File: src/rtl/mult_pipe_hs_wrapper.sv
// mult_pipe_hs_wrapper
//
// Purpose:
//   Pipelined WIDTH x WIDTH multiplier with a per-transaction signed/unsigned
//   select. Valid/ready handshakes on both sides, per-stage bubble collapse
//   and backpressure. Total depth LAT = STAGES+2 register stages:
//     stage 0          : operand register (multiplicand, multiplier, mode)
//     stage 1          : product computed from stage 0 and registered
//     stages 2..LAT-2  : plain delay registers
//     stage LAT-1      : output register (stage 1 itself when STAGES=0)
//
// Ports:
//   clk          in   clock, rising edge
//   rst_n        in   synchronous active-low reset
//   in_valid     in   operand transaction offered
//   in_ready     out  transaction accepted this cycle (never depends on in_valid)
//   signed_mode  in   1 = two's-complement operands, 0 = unsigned
//   multiplicand in   operand A [WIDTH]
//   multiplier   in   operand B [WIDTH]
//   out_valid    out  product available
//   out_ready    in   consumer accepts the product
//   product      out  result [2*WIDTH], stable while stalled
//   busy         out  any stage holds a valid entry
module mult_pipe_hs_wrapper #(
    parameter int WIDTH  = 4,
    parameter int STAGES = 1
) (
    input  logic                 clk,
    input  logic                 rst_n,
    input  logic                 in_valid,
    output logic                 in_ready,
    input  logic                 signed_mode,
    input  logic [WIDTH-1:0]     multiplicand,
    input  logic [WIDTH-1:0]     multiplier,
    output logic                 out_valid,
    input  logic                 out_ready,
    output logic [2*WIDTH-1:0]   product,
    output logic                 busy
);

    localparam int LAT = STAGES + 2;
    localparam int PW  = 2 * WIDTH;

    logic [LAT-1:0]   vld_p;
    logic [LAT-1:0]   en_p;
    logic [WIDTH-1:0] mcand_p0;
    logic [WIDTH-1:0] mplier_p0;
    logic             smode_p0;
    logic [PW-1:0]    prod_p [1:LAT-1];

    // Extends both operands to the full product width (sign or zero) and
    // keeps the low PW bits, which is exact for every operand pair,
    // including most-negative * most-negative.
    function automatic logic [PW-1:0] mul_ext(
        input logic [WIDTH-1:0] a,
        input logic [WIDTH-1:0] b,
        input logic             sm
    );
        logic signed [PW-1:0] ea;
        logic signed [PW-1:0] eb;
        ea = sm ? {{WIDTH{a[WIDTH-1]}}, a} : {{WIDTH{1'b0}}, a};
        eb = sm ? {{WIDTH{b[WIDTH-1]}}, b} : {{WIDTH{1'b0}}, b};
        return ea * eb;
    endfunction

    // A stage may load when it is empty or when the stage after it loads.
    // The chain variable walks from the output back to the input so that the
    // enable vector is never read while being built.
    always_comb begin
        logic chain;
        en_p         = '0;
        chain        = !vld_p[LAT-1] || out_ready;
        en_p[LAT-1]  = chain;
        for (int i = LAT - 2; i >= 0; i--) begin
            chain   = !vld_p[i] || chain;
            en_p[i] = chain;
        end
    end

    always_ff @(posedge clk) begin
        if (!rst_n) begin
            vld_p     <= '0;
            mcand_p0  <= '0;
            mplier_p0 <= '0;
            smode_p0  <= 1'b0;
            for (int i = 1; i < LAT; i++) begin
                prod_p[i] <= '0;
            end
        end else begin
            // ---- stage 0: operand register ----
            if (en_p[0]) begin
                vld_p[0] <= in_valid;
                if (in_valid) begin
                    mcand_p0  <= multiplicand;
                    mplier_p0 <= multiplier;
                    smode_p0  <= signed_mode;
                end
            end
            // ---- stage 1: product register ----
            if (en_p[1]) begin
                vld_p[1] <= vld_p[0];
                if (vld_p[0]) begin
                    prod_p[1] <= mul_ext(mcand_p0, mplier_p0, smode_p0);
                end
            end
            // ---- stages 2..LAT-1: delay chain ending in the output register ----
            for (int i = 2; i < LAT; i++) begin
                if (en_p[i]) begin
                    vld_p[i] <= vld_p[i-1];
                    if (vld_p[i-1]) begin
                        prod_p[i] <= prod_p[i-1];
                    end
                end
            end
        end
    end

    assign in_ready  = en_p[0];
    assign out_valid = vld_p[LAT-1];
    assign product   = prod_p[LAT-1];
    assign busy      = |vld_p;

endmodule

File: config.mk
export PLATFORM = asap7
export DESIGN_NAME = mult_pipe_hs_wrapper
export DESIGN_NICKNAME = d
export VERILOG_FILES = /design/src/rtl/mult_pipe_hs_wrapper.sv
export SDC_FILE = /design/constraint.sdc
export NUM_CORES = 1
export LEC_CHECK = 0
export BUFFER_PORTS_ARGS = -buffer_cell BUFx2_ASAP7_75t_R
export CORE_MARGIN = 1.5
export CORE_UTILIZATION = 50
export CORNER = TC
export DETAILED_ROUTE_END_ITERATION = 16
export PLACE_DENSITY = 0.78
export SETUP_SLACK_MARGIN = 40.0
export SLEW_MARGIN = 15
export SYNTH_ARGS = -nofsm -noshare
export SYNTH_HDL_FRONTEND = slang
export SYNTH_SLANG_ARGS = --single-unit
File: constraint.sdc
# times in ps, capacitances in fF
create_clock -name clk -period 586 [get_ports clk]
set_input_delay 29.3 -clock clk [delete_from_list [all_inputs] [get_ports clk]]
set_output_delay 29.3 -clock clk [all_outputs]
set_load 2 [all_outputs]
---- After elaboration in Yosys (flattened, before gate mapping) ----
Memory sizes are Yosys's and may differ from the RTL's.
Index checks and enable logic that the tools add are counted.
operators by class
  multiply operators ...................... 1
  mux-type cells .......................... 13
  bitwise logic cells ..................... 2
  reductions and logical operators ........ 8
operators with widths
  kind              number
  $mux 8            4
  $mux 1            9
  $mul 8x8->8       1
  $logic_not 1->1   3
  $logic_or 1x1->1  3
  $reduce_or 3->1   1
  $or 1x1->1        2
  $reduce_and 2->1  1
storage, ports and cells
  register bits after elaboration ......... 12
  RAM bits ................................ 16
  input port bits ......................... 13
  output and inout port bits .............. 11
  word-level logic and storage cells ...... 31
  memories ................................ 1
memories
  memory  words  bits a word  rd ports  clocked after memory_dff  wr ports  line  RTL
  prod_p  2      8            2         0                         2         49    logic [PW-1:0] prod_p [1:LAT-1];

---- Longest topological paths before layout ----
Gate-level depths: netlist of run 1.
  depth in word-level cells ............... 7
  depth in mapped cells ................... 14

---- Least setup slack after synthesis of run 1 ----
Ideal clock, no wire load.
  path type ............................... reg-to-reg
  start ................................... register mplier_p0[3]
  end ..................................... memory prod_p[1][7] (netlist bit)
  setup time .............................. 19.3 ps
  arrival ................................. 509.9 ps
  data required time ...................... 566.7 ps
  setup slack ............................. 56.8 ps
  stages on the path, launching flop included .. 14
  path buffers ............................ 1
  path through ............................ DFFHQNx1 -> BUFx2 -> OR4x1 -> INVx1 -> FAx1 -> XOR2x2 -> FAx1 -> OR3x2 -> FAx1 -> INVx1 -> FAx1 -> AND4x1 -> AO21x1 -> AO211x2
RTL lines
  element                   line  RTL
  start: declaration        47    logic [WIDTH-1:0] mplier_p0;
  start signal: assignment  95    mplier_p0 <= multiplier;
  end: declaration          49

==> flow_summary.toml, run 1 <==
[worst_hold_path]
hold_class = "primary input to register"
holdPathEnd = "vld_p[0]"
hold_depth = 2
holdCritStartpoint = "in_valid"

[placed_design]
hpwlAfterDp_um = 337
dpl-instance-area_sq_um = 29.8
gp_congestion = 0.508
portBuffers = 23
place_inst = 285

[floorplan]
core_area_sq_um = 51.6
rows = 26
boundaryPins = 24
die_area_sq_um = 108
die-height_um = 10.4
die_w_um = 10.4
start_util_pct = 52.9

[clocking]
cts_tree = "built"
clkSinkCount = 28
clkSlewWorstSetupHoldPaths_ps = 46
htreeDepth = 1
clk_latency_ps = 52
root_buffer = "BUFx2"
cts_buffer_depth = 2
cts_buffers = 3

[layout]
diodes = 0
area_growth_pct = 13.7
final_util_pct = 60.1
fin_area_sq_um = 31.0
fillers = 271
stdcell_count = 300
nNetsFinal = 270
drive_above_1_share_pct = 38.7
seq_area_sq_um = 8.19
multi_input_area_sq_um = 16.1

[sta]
period_share_pct = 90.0
slew_headroom_pct = 65.7
finalSetupViolations = 0
tightest_slew_ps = 110
tns_ps = 0
max_freq_ghz = 1.90
hold_violations = 0
clock_skew_ps = 5.28
whs_ps = 6.11
min_period_ps = 527
rsz0062_at_grt = "false"
slew_viol_final = 0

[routing]
drt-total-wl_um = 411
drc = 0
ant_nets = 0
viasPerCell = 6.14
drt_iter0_drc = 39
vias = 1841
avgRoutedWirePerCell_um = 1.37
first_pass_iters = 2

[synthesis]
synth.largest_area_cell = "DFFHQNx1"
synth_area_sq_um = 27.3
synth_cells = 217
yosysTopAreaCellShare_pct = 29.9
syn_nets = 238
yosysWarningCount = 1
synth-seq-cells = 28
synth_area_leaders = "DFFHQNx1 (30%), INVx1 (6.7%), FAx1 (6.0%)"
yosys.cell_types.count = 33
synth.avg_cell_area_sq_um = 0.126
yosysSeqAreaShare_pct = 29.9

[outcome]
status = "complete, no violations"

[setup_path]
reg2reg_depth = 13
reg2reg_slack_ps = 59
cp-start-kind = "register"
rr_startpoint = "mcand_p0[1]"
cp_data_arrival_time_ps = 569
path_class = "register to register"
cp_slowest_stage_delay_ps = 87
required_ps = 628
cp_slowest_cell = "DFFHQNx1"
worstSetupEndpointType = "register"
path_max_fanout = 8
crit_path_cell_trace = "XNOR2x2 -> OAI21x1 -> AND3x1 -> XNOR2x2 -> FAx1 -> INVx1 -> FAx1 -> FAx1 -> INVx1 -> FAx1 -> AND4x1 -> AO21x1 -> AO211x2"
rr_endpoint = "prod_p[1][7]"
crit_top_cell = "FAx1"

[pwr]
pwr-share-comb_pct = 22.7
switching_share_pct = 28.7
p_clk_share_pct = 22.1
power_density_mw_per_mm2 = 3610
p_leak_nw = 27.2
p_sw_mw = 0.0321
p_seq_share_pct = 55.2
irDropWorstVdd_v = 0.00119
cell_internal_pwr_mw = 0.0799

[global_routing]
grt_usage_pct = 4.60
grt_pass1_vias = 1617
grt_pass1_wl_um = 687
overflow = 0
grt_max_degree = 16

[run]
max_cap_violations = 0
==> layout make-up <==
cell class	count	share of cell area, %
tap	52	4.89
inverter	42	5.93
timing repair buffer	40	9.78
clock buffer	4	1.08
multi-input combinational	134	51.9
sequential	28	26.4
==> sequential cells by signal, indices dropped and copies added, names as in the netlist <==
register / flops
mplier_p0: 4
prod_p: 16
vld_p: 3
mcand_p0: 4
smode_p0: 1
==> worst max path at each step <==
| stage | start | endpoint | depth (start not counted) |
|---|---|---|---|
| 5_1_grt | mcand_p0[1] | prod_p[1][7] | 13 |
| 3_5_place_dp | mcand_p0[3] | prod_p[1][7] | 12 |
| 6_report | mcand_p0[1] | prod_p[1][7] | 13 |
| 2_1_floorplan | mplier_p0[3] | prod_p[1][7] | 13 |
| 4_1_cts | mcand_p0[3] | prod_p[1][7] | 12 |
| 3_3_place_gp | mcand_p0[3] | prod_p[1][7] | 12 |
==> stage by stage <==
step                total power, mW  worst slack (ps)
floorplan                    0.0853              56.8
global placement             0.0882              54.1
detailed placement           0.0885              45.5
CTS                           0.111              41.5
global route                  0.115              40.7
finish                        0.112              58.8
==> Yosys cell counts, drive strengths merged <==
| master | n |
|---|---|
| AND2 | 3 |
| AND3 | 6 |
| AND4 | 4 |
| AO21 | 11 |
| AO211 | 1 |
| AO22 | 4 |
| AO32 | 3 |
| AOI21 | 1 |
| AOI211 | 3 |
| BUF | 13 |
| DFFHQN | 28 |
| FA | 8 |
| INV | 42 |
| MAJ | 2 |
| NAND2 | 8 |
| NOR2 | 8 |
| NOR3 | 1 |
| OA21 | 7 |
| OA211 | 11 |
| OAI21 | 5 |
| OAI22 | 8 |
| OR2 | 10 |
| OR3 | 8 |
| OR4 | 5 |
| OR5 | 1 |
| XNOR2 | 12 |
| XOR2 | 4 |
==> layout by cell type, fill, tap and decap left out, types with 2 or more instances in the layout <==
cell type,n
AO21x1,11
AND2x2,3
NAND2x1,8
BUFx2,35
OR2x2,10
NOR2x1,8
OR4x1,5
XOR2x2,3
OA21x2,7
DFFHQNx2,2
OAI22x1,8
AND3x1,5
XNOR2x2,10
AND4x1,4
OA211x2,11
MAJx2,2
FAx1,8
XNOR2x1,2
AO22x1,4
AOI211x1,3
DFFHQNx1,26
INVx1,42
AO32x1,3
OAI21x1,5
OR3x1,7
BUFx3,8
==> repair_timing <==
action / 4_1_cts / 5_1_grt
resized for setup: 0 / 2
hold buffers: 0 / 9
setup endpoints to repair: 0 / 1
endpoints found under the hold margin: 0 / 9
setup buffers: 0 / 2
==> layer usage <==
metal	GRT usage [%]	share of wire (%)	vias up	wire length, um
M5	0.764	1.2	0	5
M1	-	-	761	-
M6	0	0	0	0
M3	8.63	49	68	200
M4	2.29	8.5	7	35
M2	10.7	41	1005	170
M7	0	0	-	0
==> power by group through the flow <==
stage	Combinational [mW]	Clock [mW]	Sequential (mW)
after floorplan	0.0226	0	0.0627
after detailed placement	0.0241	0	0.0643
final	0.0254	0.0248	0.0618
after global placement	0.0240	0	0.0643
after CTS	0.0242	0.0254	0.0617
after global routing	0.0265	0.0266	0.0620
==> worst max-delay path: cells and delay by family (launching register included) <==
kind,cells,cell delay [ps]
AND/OR/NAND/NOR,2,66
XOR/XNOR,2,88
AO/OA/AOI/OAI,3,52
buffers and inverters,2,41
adder cells (fa/ha/maj),4,182
flip-flops,1,87
==> logic make-up (layout without fill, tap and decap cells) <==
| group | Yosys count | in the layout | share of synthesized area, % |
|---|---|---|---|
| adders and majority gates | 10 | 10 | 6.95 |
| AOI/OAI and AO/OA | 54 | 54 | 23.7 |
| and+or+nand+nor | 54 | 54 | 18.8 |
| buffers and inverters | 55 | 86 | 11.1 |
| DFF | 28 | 28 | 29.9 |
| xor gates and xnor gates | 16 | 16 | 9.57 |
No activity file was read; power rests on OpenSTA's default activity.
==> inputs of run 2 (changes only) <==
--- a/config.mk
+++ b/config.mk
@@ -5,12 +5,13 @@
 export SDC_FILE = /design/constraint.sdc
 export NUM_CORES = 1
 export LEC_CHECK = 0
+export ABC_AREA = 1
 export BUFFER_PORTS_ARGS = -buffer_cell BUFx2_ASAP7_75t_R
 export CORE_MARGIN = 1.5
 export CORE_UTILIZATION = 50
 export CORNER = TC
 export DETAILED_ROUTE_END_ITERATION = 16
-export PLACE_DENSITY = 0.78
+export PLACE_DENSITY = 0.77
 export SETUP_SLACK_MARGIN = 40.0
 export SLEW_MARGIN = 15
 export SYNTH_ARGS = -nofsm -noshare
==> run 2 against run 1 <==
Sequential share of layout area decreased by 2.5 points. Area after synthesis up 13%. Die area increased by 9.1%. Sequential power shrank 2%. Non-clock buffer count decreased by 11. Largest cell class unchanged. Highest routed layer unchanged.
==> flow_summary.toml, run 2 <==
[clocking]
root_buffer = "BUFx2"
cts_tree = "built"
cts_buffers = 3
clk_latency_ps = 51
htreeDepth = 1
cts_buffer_depth = 2
clkSlewWorstSetupHoldPaths_ps = 45
clkSinkCount = 28

[global_routing]
grt_usage_pct = 4.64
grt_max_degree = 16
grt_pass1_wl_um = 775
overflow = 0
grt_pass1_vias = 1890

[routing]
drt_iter0_drc = 69
avgRoutedWirePerCell_um = 1.28
viasPerCell = 5.79
wl_m2_um = 171
drc = 0
ant_nets = 0
drt-total-wl_um = 428
m3WireLength_um = 219
vias = 1935
first_pass_iters = 4
wl_m4_um = 29

[setup_path]
cp_slowest_cell = "DFFHQNx2"
crit_path_cell_trace = "NOR2x1 -> NAND2x1 -> XOR2x2 -> XOR2x2 -> XOR2x2 -> FAx1 -> INVx1 -> FAx1 -> FAx1 -> INVx1 -> FAx1 -> INVx1 -> AOI21x1 -> OAI21x1 -> NAND2x2"
worstSetupEndpointType = "register"
cp_data_arrival_time_ps = 557
path_class = "register to register"
cp_slowest_stage_delay_ps = 83
crit_top_cell = "FAx1"
path_max_fanout = 5
cp-start-kind = "register"
required_ps = 625

[synthesis]
synth_area_leaders = "DFFHQNx1 (27%), XOR2x2 (7.3%), INVx1 (7.0%)"
synth_area_sq_um = 30.8
yosysTopAreaCellShare_pct = 26.5
synth_ff_type = "DFFHQNx1"
ys_top_cells_by_count = "INVx1 (49), DFFHQNx1 (28), OAI21x1 (18)"
synth_cells = 251
syn_nets = 272
yosysWarningCount = 1
yosysMostFrequentCell = "INVx1"
synth-seq-cells = 28
synth.avg_cell_area_sq_um = 0.123
yosys.cell_types.count = 29
async_reset_ff_share_pct = 0
synth.largest_area_cell = "DFFHQNx1"
yosysSeqAreaShare_pct = 26.5

[pwr]
power_density_mw_per_mm2 = 3260
p_sw_mw = 0.0331
switching_share_pct = 29.6
cell_internal_pwr_mw = 0.0788
p_seq_share_pct = 54.2
p_leak_nw = 30.2
p_total_mw = 0.112
p_clk_share_pct = 21.9
irDropWorstVdd_v = 0.00126
pwr-share-comb_pct = 23.8

[placed_design]
hpwlAfterDp_um = 381
place_ws_ps = 50.7
gp_congestion = 0.542
portBuffers = 23
place_inst = 327
dpl-instance-area_sq_um = 33.7

[layout]
layout_commonest_cell = "INVx1"
diodes = 0
area_growth_pct = 11.5
nNetsFinal = 300
largest_reg_flops = 16
reg_top3 = "prod_p (16), mcand_p0 (4), mplier_p0 (4)"
stdcell_count = 334
layout_common_cells = "INVx1 (49), BUFx2 (27), DFFHQNx1 (25), OAI21x1 (18), NOR2x1 (16)"
final_util_pct = 58.0
top_register = "prod_p"
fin_area_sq_um = 34.3
drive_above_1_share_pct = 32.7

[sta]
whs_ps = 6.63
period_share_pct = 88.4
clock_skew_ps = 4.38
slew_headroom_pct = 74.2
hold_violations = 0
finalSetupViolations = 0
rsz0062_at_grt = "false"
fin_ws_ps = 68.1
tns_ps = 0
max_freq_ghz = 1.93
slew_viol_final = 0
tightest_slew_ps = 82.4
min_period_ps = 518

[floorplan]
die_w_um = 10.8
die-height_um = 10.8
boundaryPins = 24
rows = 28
die_area_sq_um = 118
core_area_sq_um = 59.2
start_util_pct = 52.0

[run]
max_cap_violations = 0

[worst_hold_path]
hold_class = "primary input to register"

[outcome]
status = "complete, no violations"
-- run 2: cell count changes in the layout (fill, tap and decap cells not counted), moves of 6 or more --
cell and delta:
OR2x2 -9, OAI22x1 -8, AO21x1 -9, AOI21x1 +14, NOR2x1 +8, INVx1 +7
OAI21x1 +13, INVx2 +7, AO22x1 +9, XOR2x2 +11, XNOR2x2 -6, BUFx2 -8
-- run 2: routing by layer --
layer / part of all wire, % / vias up / track usage, %
M6: 0 / 0 / 0
M3: 51 / 59 / 9.59
M5: 1.9 / 0 / 1.03
M4: 6.8 / 13 / 1.60
M2: 40 / 1018 / 10.2
M1: - / 845 / -
M7: 0 / - / 0
-- run 2: what timing repair did --
action / CTS / global route
endpoints found under the setup margin: 0 / 1
setup buffers: 0 / 2
hold buffers: 1 / 0
endpoints found under the hold margin: 1 / 0
resized for setup: 0 / 3
-- run 2: final cells by class --
| type | count | area, sq um |
|---|---|---|
| sequential | 28 | 8.21 |
| multi-input combinational | 159 | 19.2 |
| timing repair buffer | 29 | 2.19 |
| tap | 56 | 1.63 |
| inverter | 58 | 2.71 |
| clock buffer | 4 | 0.335 |
| fill | 324 | 24.9 |
-- run 2: final timing paths --
check                                   from      endpoint  slack [ps]  cells after the start
worst min register to register  prod_p[1][1]  prod_p[2][1]          61                      2
worst min-delay path                   rst_n      vld_p[0]           7                      2
worst max register to register  mplier_p0[3]  prod_p[1][7]          68                     15
worst max-delay path            mplier_p0[3]  prod_p[1][7]          68                     15
-- run 2: logic make-up after synthesis --
| kind of cell | Yosys count | share of synthesized area [%] |
|---|---|---|
| compound gates | 64 | 24.5 |
| xor+xnor | 18 | 9.37 |
| fa+ha+maj | 8 | 5.30 |
| buf+inv | 64 | 11.0 |
| flops | 28 | 26.5 |
| simple gates | 69 | 23.3 |
-- run 2: power by group through the flow --
stage	sequential [mW]	combinational [mW]	clock (mW)
floorplan	0.0628	0.0236	0
global placement	0.0634	0.0259	0
detailed placement	0.0634	0.0261	0
CTS	0.0608	0.0263	0.0252
global route	0.0608	0.0280	0.0267
finish	0.0607	0.0267	0.0246
-- run 2: critical path, delay by kind of cell (launching register included) --
family                     cells  cell delay (ps)
DFF                            1               83
AOI/OAI and AO/OA              2               32
buffers and inverters          3               56
adders and majority gates      4              174
xor gates and xnor gates       3              103
and+or+nand+nor                3               56
==> inputs of run 3 (changes only) <==
--- a/config.mk
+++ b/config.mk
@@ -11,7 +11,9 @@
 export CORE_UTILIZATION = 50
 export CORNER = TC
 export DETAILED_ROUTE_END_ITERATION = 16
+export HOLD_SLACK_MARGIN = 3.0
 export PLACE_DENSITY = 0.77
+export RECOVER_POWER = 100
 export SETUP_SLACK_MARGIN = 40.0
 export SLEW_MARGIN = 15
 export SYNTH_ARGS = -nofsm -noshare
==> run 3 against run 2 <==
Final area is essentially flat. Die area is the same. Global-route usage is the same. Sequential share of layout area is essentially flat. Final cell count is the same. Routed wire length unchanged. Combinational power about the same. Core utilization is essentially flat. Critical path depth rose by 2. Non-clock buffer count unchanged. Highest routed layer unchanged.
==> flow_summary.toml, run 3 (synthesized netlist as in run 2, its figures left out) <==
[outcome]
status = "complete, no violations"

[setup_path]
crit_path_cell_trace = "INVx2 -> NAND2x1 -> NOR2x1 -> XNOR2x2 -> FAx1 -> INVx1 -> XOR2x2 -> FAx1 -> INVx1 -> NAND2x2 -> FAx1 -> INVx1 -> FAx1 -> INVx1 -> AOI21x1 -> OAI21x1 -> NAND2x2"
required_ps = 625
path_class = "register to register"
path_max_fanout = 5
cp-start-kind = "register"
cp_data_arrival_time_ps = 560
worstSetupEndpointType = "register"
reg2reg_depth = 17
cp_slowest_cell = "DFFHQNx1"
cp_slowest_stage_delay_ps = 87

[floorplan]
start_util_pct = 52.0
die-height_um = 10.8
die_area_sq_um = 118
die_w_um = 10.8
rows = 28
boundaryPins = 24
core_area_sq_um = 59.2

[layout]
reg_top3 = "prod_p (16), mcand_p0 (4), mplier_p0 (4)"
diodes = 0
top_register = "prod_p"
area_growth_pct = 11.4
stdcell_count = 334
drive_above_1_share_pct = 32.4
layout_commonest_cell = "INVx1"
layout_common_cells = "INVx1 (49), BUFx2 (28), DFFHQNx1 (26), OAI21x1 (18), NOR2x1 (16)"
nNetsFinal = 300
largest_reg_flops = 16

[clocking]
cts_buffers = 3
cts_buffer_depth = 2
root_buffer = "BUFx2"
clkSinkCount = 28
clkSlewWorstSetupHoldPaths_ps = 45
clk_latency_ps = 51
cts_tree = "built"
htreeDepth = 1

[pwr]
p_total_mw = 0.112
p_leak_nw = 30.1
power_density_mw_per_mm2 = 3260
irDropWorstVdd_v = 0.00126

[sta]
tightest_slew_ps = 82.4
whs_ps = 6.63
max_freq_ghz = 1.92
clock_skew_ps = 4.38
hold_violations = 0
period_share_pct = 88.8
tns_ps = 0
slew_viol_final = 0
finalSetupViolations = 0
min_period_ps = 520
slew_headroom_pct = 74.2
rsz0062_at_grt = "false"

[placed_design]
hpwlAfterDp_um = 381
gp_congestion = 0.542
place_inst = 327
portBuffers = 23

[worst_hold_path]
hold_class = "primary input to register"
hold_depth = 2

[routing]
first_pass_iters = 4
ant_nets = 0
drt_iter0_drc = 69
drc = 0
drt-total-wl_um = 428
viasPerCell = 5.78
avgRoutedWirePerCell_um = 1.28
vias = 1932

[global_routing]
grt_pass1_vias = 1890
grt_max_degree = 16
overflow = 0
grt_pass1_wl_um = 775
grt_usage_pct = 4.64

[run]
max_cap_violations = 0
run 3: cell types whose count changed in the layout (fill, tap and decap cells not counted):
cell,delta
BUFx2,+1
BUFx3,-1
DFFHQNx1,+1
DFFHQNx2,-1
run 3: critical path, delay by kind of cell (launching register included):
family	cells	cell delay (ps)
xor+xnor	2	62
compound gates	2	32
fa+ha+maj	4	147
buf+inv	5	108
flops	1	87
simple gates	4	71
run 3: path summary, 6_finish.rpt:
check,startpoint,endpoint,slack (ps)
min reg2reg,prod_p[1][1],prod_p[2][1],61
max reg2reg,mcand_p0[3],prod_p[1][7],66
max,mcand_p0[3],prod_p[1][7],66
min,rst_n,vld_p[0],7
run 3: layer usage:
metal / track usage (%) / vias to the layer above / share of wire, % / wire length, um
M3: 9.59 / 59 / 51 / 219
M5: 1.03 / 0 / 1.9 / 8
M7: 0 / - / 0 / 0
M1: - / 845 / - / -
M2: 10.2 / 1015 / 40 / 170
M6: 0 / 0 / 0 / 0
M4: 1.60 / 13 / 6.8 / 29
run 3: timing repair:
item | CTS | global route
gates resized for setup | 0 | 3
setup endpoints to repair | 0 | 1
endpoints found under the hold margin | 1 | 0
hold buffers | 1 | 0
setup buffers | 0 | 2
run 3: area by class of cell:
class	count	area, sq um
multi-input combinational	159	19.2
inverter	58	2.71
clock buffer	4	0.335
tap	56	1.63
timing repair buffer	29	2.17
fill	324	24.9
sequential	28	8.19
run 3: power by group:
part / internal (mW) / switching, mW
Combinational: 0.0118 / 0.0148
Sequential: 0.0584 / 0.00218
Clock: 0.00843 / 0.0161
run 3: per-stage QoR:
step	setup WS [ps]	utilization [%]	instance area (sq um)
2_1_floorplan	78.9	-	30.8
3_3_place_gp	62.6	56.9	33.7
3_5_place_dp	50.7	56.9	33.7
4_1_cts	45.8	57.6	34.1
5_1_grt	37.5	57.9	34.3
6_report	65.7	57.9	34.3
